## src/rtl/mul_seq_ctrl.sv

```systemverilog
// Shift-add multiplier sequencer. Drives the shared ALU (always ADD) and the
// Shifter (left by 1 in SHIFT) to form the low WIDTH bits of op_a * op_b, one
// multiplier bit per ADD/SHIFT pair.
module mul_seq_ctrl #(
    parameter int unsigned WIDTH      = 32,
    parameter bit          EARLY_EXIT = 1'b1
) (
    input  logic             clk,
    input  logic             rst,
    input  logic             start,
    input  logic [WIDTH-1:0] op_a,
    input  logic [WIDTH-1:0] op_b,
    output logic             busy,
    output logic             done,
    output logic [WIDTH-1:0] result,
    output logic             result_zero,
    output logic [WIDTH-1:0] alu_src1,
    output logic [WIDTH-1:0] alu_src2,
    output logic             alu_invertA,
    output logic             alu_invertB,
    output logic [1:0]       alu_operation,
    input  logic [WIDTH-1:0] alu_result,
    output logic             sft_leftRight,
    output logic [4:0]       sft_shamt,
    output logic [WIDTH-1:0] sft_src,
    input  logic [WIDTH-1:0] sft_result
);

    localparam int unsigned CntW = $clog2(WIDTH) + 1;

    localparam logic [1:0] StIdle  = 2'd0;
    localparam logic [1:0] StAdd   = 2'd1;
    localparam logic [1:0] StShift = 2'd2;
    localparam logic [1:0] StDone  = 2'd3;

    logic [1:0]       state_q, state_d;
    logic [WIDTH-1:0] mcand_q, mcand_d;
    logic [WIDTH-1:0] mplier_q, mplier_d;
    logic [WIDTH-1:0] prod_q, prod_d;
    logic [CntW-1:0]  cnt_q, cnt_d;
    logic [WIDTH-1:0] result_q, result_d;
    logic             result_zero_q, result_zero_d;
    logic             last_iter;

    // Final iteration: all bits consumed, or (optionally) no set bits remain.
    assign last_iter = (cnt_q == CntW'(WIDTH - 1)) ||
                       (EARLY_EXIT && ((mplier_q >> 1) == '0));

    // Next-state and datapath register updates.
    always_comb begin
        state_d       = state_q;
        mcand_d       = mcand_q;
        mplier_d      = mplier_q;
        prod_d        = prod_q;
        cnt_d         = cnt_q;
        result_d      = result_q;
        result_zero_d = result_zero_q;
        case (state_q)
            StIdle: begin
                if (start) begin
                    mcand_d  = op_a;
                    mplier_d = op_b;
                    prod_d   = '0;
                    cnt_d    = '0;
                    state_d  = StAdd;
                end
            end
            StAdd: begin
                if (mplier_q[0]) begin
                    prod_d = alu_result;
                end
                state_d = StShift;
            end
            StShift: begin
                mcand_d  = sft_result;
                mplier_d = mplier_q >> 1;
                cnt_d    = cnt_q + CntW'(1);
                if (last_iter) begin
                    // Publish on entry to DONE so result is valid alongside done.
                    result_d      = prod_q;
                    result_zero_d = (prod_q == '0);
                    state_d       = StDone;
                end else begin
                    state_d = StAdd;
                end
            end
            StDone: begin
                state_d = StIdle;
            end
            default: begin
                state_d = StIdle;
            end
        endcase
    end

    // State registers with synchronous reset.
    always_ff @(posedge clk) begin
        if (rst) begin
            state_q       <= StIdle;
            mcand_q       <= '0;
            mplier_q      <= '0;
            prod_q        <= '0;
            cnt_q         <= '0;
            result_q      <= '0;
            result_zero_q <= 1'b1;
        end else begin
            state_q       <= state_d;
            mcand_q       <= mcand_d;
            mplier_q      <= mplier_d;
            prod_q        <= prod_d;
            cnt_q         <= cnt_d;
            result_q      <= result_d;
            result_zero_q <= result_zero_d;
        end
    end

    // Moore outputs and fixed ALU/Shifter controls.
    always_comb begin
        busy          = (state_q == StAdd) || (state_q == StShift);
        done          = (state_q == StDone);
        result        = result_q;
        result_zero   = result_zero_q;
        alu_src1      = prod_q;
        alu_src2      = mcand_q;
        alu_invertA   = 1'b0;
        alu_invertB   = 1'b0;
        alu_operation = 2'b10;
        sft_leftRight = 1'b0;
        sft_shamt     = (state_q == StShift) ? 5'd1 : 5'd0;
        sft_src       = mcand_q;
    end

endmodule

```

## config.mk

```make
export PLATFORM = ihp-sg13g2
export DESIGN_NAME = mul_seq_ctrl
export DESIGN_NICKNAME = d
export VERILOG_FILES = /design/src/rtl/mul_seq_ctrl.sv
export SDC_FILE = /design/constraint.sdc
export NUM_CORES = 1
export LEC_CHECK = 0
export ABC_CLOCK_PERIOD_IN_PS = 2400
export BUFFER_PORTS_ARGS = -buffer_cell sg13g2_buf_2
export CAP_MARGIN = 20
export CORE_MARGIN = 20
export CORE_UTILIZATION = 23
export DETAILED_ROUTE_END_ITERATION = 16
export PLACE_DENSITY = 0.49
export SYNTH_ARGS = -nofsm -noshare
export SYNTH_HDL_FRONTEND = slang
export SYNTH_SLANG_ARGS = --single-unit
```

## constraint.sdc

```tcl
create_clock -name clk -period 2.4 [get_ports clk]
set_input_delay 0.48 -clock clk [delete_from_list [all_inputs] [get_ports clk]]
set_output_delay 0.48 -clock clk [all_outputs]
set_load 0.02 [all_outputs]
```

==> implementation parameters, run 1 <==
Parameter                              Value

GRT
  Number of global-route vias before repair ... between 6000 and 7000
  Initial antenna violation count ... 0
  All-Layer GR Usage ... 5.77%
  Wire length of the first global-routing pass ... 49.9 mm
  Largest net degree at the start of global routing ... 17
  Residual overflow from global routing ... 0

Synth
  Mapped cell area ... 12800 µm²
  Flip-flop and latch count after synthesis ... 137
  Synth top cells by count ... 165 x sg13g2_nor2_1, 137 x sg13g2_dfrbpq_1, 92 x sg13g2_mux2_1
  Gate count after technology mapping ... approximately 720
  Synth area leader ... sg13g2_dfrbpq_1
  Most common flop cell mapped by yosys ... sg13g2_dfrbpq_1
  Top-count cell post-synth ... sg13g2_nor2_1
  Largest cells by area after synthesis ... sg13g2_dfrbpq_1 53%, sg13g2_mux2_1 13%, sg13g2_nor2_1 9.4%
  Number of distinct library cells after synthesis ... 32
  Number of warnings issued by yosys ... 1
  Synthesized area per cell ... between 15 and 20 µm²
  Sequential area share after synthesis ... 52.6%
  Portion of synthesized cell area occupied by the leading cell type ... 52.6%

STA
  Total negative slack for setup checks ... 0 ps
  Final hold vios ... 0
  Worst-case hold slack ... approximately 300 ps
  Minimum clock period ... 1630 ps
  # setup viols final ... 0
  Final critical-path share of the clock period ... 67.9%
  Relative slew slack ... a little under nine tenths
  Number of max-slew violations in the final report ... 0
  Slew of the pin with the lowest slew margin ... 343 ps
  Worst setup skew after layout ... 7.77 ps
  Highest Clock Rate ... 0.613 GHz
  Number of max-fanout violations in the final report ... 1
  RSZ-0062 raised after global routing ... false

Detailed routing
  Total via count in the routed design ... approximately 6000
  Post-detailed-routing wire length ... 33.8 mm
  Average vias per placed instance ... 5.11
  Metal3 routed wirelength ... approximately 16 mm
  Drt first pass iters ... 4
  Routed length on Metal2 ... 17.3 mm
  Number of nets with antenna violations after routing ... 0
  DRC violation total after the first TritonRoute iteration ... 238
  Average wire per cell in the routed design ... 28.7 µm
  DRC violation count after routing ... 0
  Wire length on Metal4 ... around 230 µm

CTS
  Worst skew pair latency ... roughly 370 ps
  Number of buffers inserted by hold repair at cts ... 0
  Number of buffers added by the clock tree synthesis step ... between 40 and 50
  Cell at the root of the clock tree ... sg13g2_buf_8
  H-Tree Level Count ... 5
  Post-cts gate resize count ... 0
  Clock tree from TritonCTS ... done
  # Post-CTS Setup Buffers ... 0
  TritonCTS Sinks ... 137
  Clock transition at the registers of the reported paths ... 30 ps
  Worst-case clock buffer depth ... 3

Layout
  Ratio of cells with drive above 1 in the final layout ... roughly 28%
  Total number of nets in the final design ... around 1300
  Antenna cell count ... 0
  Relative area change from synthesis to final layout ... 37.1%

Die
  Initial core utilization ... 23.5%
  Boundary pin count ... 272
  Tap cells ... 0
  Die outline height ... 275 µm
  Die outline area ... 75900 µm²
  Standard-cell row count ... 61
  DIE WIDTH ... 275 µm
  Core Box Area ... ~54000 µm²

Critical path
  Crit path max fanout ... 8
  Required time of the critical path ... between 1500 and 2000 ps
  CP startpoint kind ... flip-flop
  Crit end category ... primary output
  Critical path arrival ... between 1000 and 1500 ps
  Type of the worst setup path ... flip-flop to primary output

Power and ir drop
  P per Cell Area ... 382 nW/µm²
  Lkg Pwr ... 2380 nW
  Switching pwr ... 0.00122 W
  Sw Ratio ... a little under a fifth
  Relative contribution of sequential cells to total power ... 49.0%
  Share of total power in combinational logic ... under 10%
  Clock Power Share ... a little over two fifths
  Pint ... 0.00545 W
  VDD IR-drop max ... 4.20 mV

Outcome
  Run status ... finished with violations
  Failing checks ... fanout limit

Placement
  Placer's final routability congestion estimate ... 0.582
  Hpwl dp ... 27.0 mm
  Count of buffers from port buffering ... around 260

Hold path
  Type of the tightest min-delay check ... input port to flip-flop

Flow run
  Number of max-capacitance violations reported ... 0
area by class of cell:
type	count	area, µm²
clock buffers	49	1500
clock inverters	9	49.0
fillers	3644	36800
inverters	8	45.4
multi-input cells	483	5130
flip-flops and latches	137	6710
tie cells	146	1060
repair buffers	345	2980
sequential cells by signal (all words and copies together) (netlist names):
signal	flops
result	32
mplier_q	32
alu_src2	32
cnt_q	6
result_zero	1
state_q	2
alu_src1	32
path summary, 6_finish.rpt:
kind | from | to | slack [ps] | depth (start not counted)
worst max-delay path | state_q[0] | sft_shamt[0] | 770 | 4
worst min-delay path | sft_result[24] | alu_src2[24] | 300 | 3
worst max register to register | mplier_q[15] | result[5] | 880 | 6
worst min register to register | mplier_q[15] | mplier_q[14] | 330 | 2
routing by layer:
metal	up-vias	share of wire, %	track usage [%]
Metal1	3282	-	-
Metal4	0	0.68	0
Metal5	-	0	0
Metal2	2688	51	13.3
Metal3	45	48	10.1
cell usage in the layout, fill, tap and decap left out, drive strengths merged, types with 3 or more instances in the layout:
cell / instances
nor4: 15
dfrbpq: 137
nor2b: 65
a21o: 4
and2: 3
o21ai: 9
a21oi: 12
nor2: 165
a22oi: 36
tielo: 8
nor3: 65
buf: 394
mux2: 92
inv: 17
nand4: 4
tiehi: 138
nand2: 4
metrics by stage:
step	instances	total power (W)	area, µm²	util (%)	worst slack [ps]
after floorplan	868	0.00363	13800	-	1150
after global placement	1119	0.00385	15900	29.4	778
after detailed placement	1119	0.00385	15900	29.4	742
after CTS	1177	0.00674	17500	32.2	701
after global routing	1177	0.00691	17500	32.2	622
final	1177	0.00668	17500	32.2	770
worst max-delay path, stage by stage (launching register included):
cell and delay [ps]:
sg13g2_dfrbpq_1 200, sg13g2_nand2b_1 160, sg13g2_inv_2 70, sg13g2_buf_1 190, sg13g2_buf_2 160
logic make-up after synthesis:
group	share of synthesized area, %
multiplexers	13.1
buffers and inverters	7.04
AO/OA/AOI/OAI	5.00
AND/OR/NAND/NOR	22.0
other	0.114
XOR/XNOR	0.114
flip-flops	52.6
power by group through the flow:
| stage | combinational (W) | clock (W) | sequential (W) |
|---|---|---|---|
| 4_1_cts | 0.000557 | 0.00291 | 0.00327 |
| 3_5_place_dp | 0.000554 | 0 | 0.00330 |
| 2_1_floorplan | 0.000325 | 0 | 0.00331 |
| 6_report | 0.000553 | 0.00285 | 0.00327 |
| 3_3_place_gp | 0.000552 | 0 | 0.00330 |
| 5_1_grt | 0.000613 | 0.00302 | 0.00328 |
Power figures use the tool's default switching activity.
==> inputs of run 2 (changes only) <==
- ABC_AREA: unset -> 1
- ABC_CLOCK_PERIOD_IN_PS: 2400 -> 1530
- clock period: 2.4 -> 1.53 ns (I/O delays scaled with it)
==> run 2 against run 1 <==
Compared with the run above:
- the flow still finishes with violations (fanout limit)
- die area increased by 2.1%
- clock-buffer cell count unchanged
- power increased by 56%
- sequential power increased by 56%
- routed wire length increased by 2.8%
- flip-flop and latch count unchanged
- clock power increased by 56%
- critical path depth increased by 1
- synthesized cell count increased by 21%
- critical path type unchanged
- highest routed layer unchanged
==> implementation parameters, run 2 <==
Parameter                              Value

Detailed routing
  Drt first pass iters ... 4
  DRC violation count after routing ... 0
  DRC violation total after the first TritonRoute iteration ... 214
  Average vias per placed instance ... between 4 and 5
  Total via count in the routed design ... ~6500
  Average wire per cell in the routed design ... 26.2 µm
  Number of nets with antenna violations after routing ... 0
  Post-detailed-routing wire length ... 34.8 mm

Critical path
  Crit end category ... primary output
  Required time of the critical path ... around 1200 ps
  Type of the worst setup path ... flip-flop to primary output
  CP startpoint kind ... flip-flop
  Longest individual stage delay on the worst path ... 190 ps
  Cell type with the highest occurrence count on the critical path ... sg13g2_buf_2
  Critical Path Slowest Stage Cell ... sg13g2_dfrbpq_1
  Critical path startpoint ... state_q[1]
  Crit path max fanout ... 7
  Origin of the critical flop-to-flop path ... state_q[1]
  Critical path arrival ... 1120 ps
  List of cells traversed by the critical path ... inv_2 > nor2_2 > buf_4 > buf_2 > buf_2

Die
  Die outline height ... 278 µm
  DIE WIDTH ... 278 µm
  Tap cells ... 0
  Boundary pin count ... 272
  Standard-cell row count ... 62
  Die outline area ... 77500 µm²
  Core Box Area ... about 56000 µm²
  Initial core utilization ... a little under a quarter

Synth
  Synthesized area per cell ... 14.9 µm²
  Number of warnings issued by yosys ... 1
  Number of distinct library cells after synthesis ... 29
  Most common flop cell mapped by yosys ... sg13g2_dfrbpq_1
  Largest cells by area after synthesis ... sg13g2_dfrbpq_1 51%, sg13g2_nand2_1 6.8%, sg13g2_nand3_1 4.7%
  Sequential area share after synthesis ... 51.4%
  Gate count after technology mapping ... about 870
  Synth top cells by count ... 137 x sg13g2_dfrbpq_1, 123 x sg13g2_nand2_1, 79 x sg13g2_buf_1
  Synth area leader ... sg13g2_dfrbpq_1
  Portion of synthesized cell area occupied by the leading cell type ... 51.4%
  Flip-flop and latch count after synthesis ... 137
  Top-count cell post-synth ... sg13g2_dfrbpq_1
  Mapped cell area ... 13100 µm²

Layout
  Most common cell after layout, fill and taps aside ... sg13g2_buf_2
  Total number of nets in the final design ... 1454
  Ratio of cells with drive above 1 in the final layout ... approximately 28%
  Number of standard cells in the final layout excluding fillers ... 1330
  Commonest cells after routing, fill and taps aside ... 282 x sg13g2_buf_2, 138 x sg13g2_tiehi, 137 x sg13g2_dfrbpq_1
  Relative area change from synthesis to final layout ... 37.0%
  Antenna cell count ... 0

STA
  # setup viols final ... 0
  Relative slew slack ... 92.5%
  Final critical-path share of the clock period ... 92.9%
  RSZ-0062 raised after global routing ... false
  Number of max-fanout violations in the final report ... 1
  Worst setup skew after layout ... 9.45 ps
  Total negative slack for setup checks ... 0 ps
  Final hold vios ... 0
  Number of max-slew violations in the final report ... 0
  Slew of the pin with the lowest slew margin ... between 150 and 200 ps
  Minimum clock period ... 1420 ps
  Highest Clock Rate ... 0.703 GHz

CTS
  Number of buffers added by the clock tree synthesis step ... between 40 and 50
  # Post-CTS Setup Buffers ... 0
  Cell at the root of the clock tree ... sg13g2_buf_8
  Worst-case clock buffer depth ... 3
  Clock transition at the registers of the reported paths ... roughly 30 ps
  Number of buffers inserted by hold repair at cts ... 0
  TritonCTS Sinks ... 137
  Worst skew pair latency ... 380 ps
  Clock tree from TritonCTS ... done
  H-Tree Level Count ... 5

Power and ir drop
  Lkg Pwr ... 2440 nW
  VDD IR-drop max ... 10.4 mV
  P per Cell Area ... slightly below 600 nW/µm²

Outcome
  Run status ... finished with violations
  Failing checks ... fanout limit

GRT
  Number of global-route vias before repair ... 7076
  All-Layer GR Usage ... 5.83%
  Initial antenna violation count ... 0
  Largest net degree at the start of global routing ... 17
  Residual overflow from global routing ... 0
  Wire length of the first global-routing pass ... 50.9 mm

Hold path
  Source of the worst hold timing path ... op_b[26]
  Type of the tightest min-delay check ... input port to flip-flop

Placement
  Count of buffers from port buffering ... roughly 260
  Hpwl dp ... 28.3 mm
  # placed instances ... around 1300
  Placer's final routability congestion estimate ... approximately 0.53

Flow run
  Number of max-capacitance violations reported ... 0
## run 2: cell types whose count changed after synthesis, moves of 25 or more
cell	previous run	this run
sg13g2_nor2b_1	64	39
sg13g2_inv_1	7	71
sg13g2_nor2_1	165	63
sg13g2_a21oi_1	11	66
sg13g2_nand2_1	4	123
sg13g2_nand2b_1	2	67
sg13g2_nand3_1	1	68
sg13g2_nor3_1	65	1
sg13g2_mux2_1	92	0
## run 2: worst paths after layout
kind | end | slack, ps | depth (start not counted)
hold reg to reg | cnt_q[5] | 300 | 2
setup / recovery | sft_shamt[0] | 110 | 5
hold / removal | mplier_q[26] | 120 | 3
setup reg to reg | result[6] | 180 | 10
## run 2: kinds of logic after synthesis
logic type             Yosys count  synth area share (%)
buffers and inverters          177                  10.4
and+or+nand+nor                399                  25.8
DFF                            137                  51.4
other                            2                 0.111
AOI/OAI and AO/OA              159                  12.3
## run 2: layer usage
metal | wire length (µm) | vias up | global-route usage (%)
Metal1 | - | 3665 | -
Metal2 | 18700 | 2831 | 14.1
Metal3 | 15900 | 31 | 9.64
Metal4 | 192 | 0 | 0
Metal5 | 0 | - | 0
## run 2: cell type report
class / instances / area (µm²)
Clock buffer: 49 / 1500
Clock inverter: 9 / 49.0
Timing Repair Buffer: 358 / 3200
Tie cell: 146 / 1060
Multi-Input combinational cell: 558 / 4980
Fill cell: 3832 / 37900
Sequential cell: 137 / 6710
Inverter: 73 / 403
## run 2: repair_timing
| item | in CTS | in global routing |
|---|---|---|
| cloned | 0 | 0 |
| setup endpoints to repair | 1 | 2 |
| endpoints found under the hold margin | 0 | 0 |
| resized for setup | 2 | 2 |
| pin swaps | 0 | 0 |
## run 2: critical path: cells and delay by family (launching register included)
kind / cells / cell delay (ps)
flip-flops: 1 / 190
AND/OR/NAND/NOR: 1 / 130
buffers and inverters: 4 / 420
## run 2: metrics by stage
step	utilization [%]	cell area (µm²)	setup slack (ps)	power (W)	hold WS, ps
floorplan	-	14100	427	0.00563	277
global placement	29.3	16300	113	0.00601	289
detailed placement	29.3	16300	94.5	0.00601	292
CTS	32.1	17900	0.637	0.0105	92.2
global route	32.1	17900	0.440	0.0108	87.1
finish	32.1	17900	108	0.0104	122
## run 2: where the power goes
| group | internal (W) | switching [W] |
|---|---|---|
| Clock | 0.00312 | 0.00134 |
| Combinational | 0.000358 | 0.000488 |
| Sequential | 0.00504 | 0.0000755 |
| Total | 0.00851 | 0.00190 |
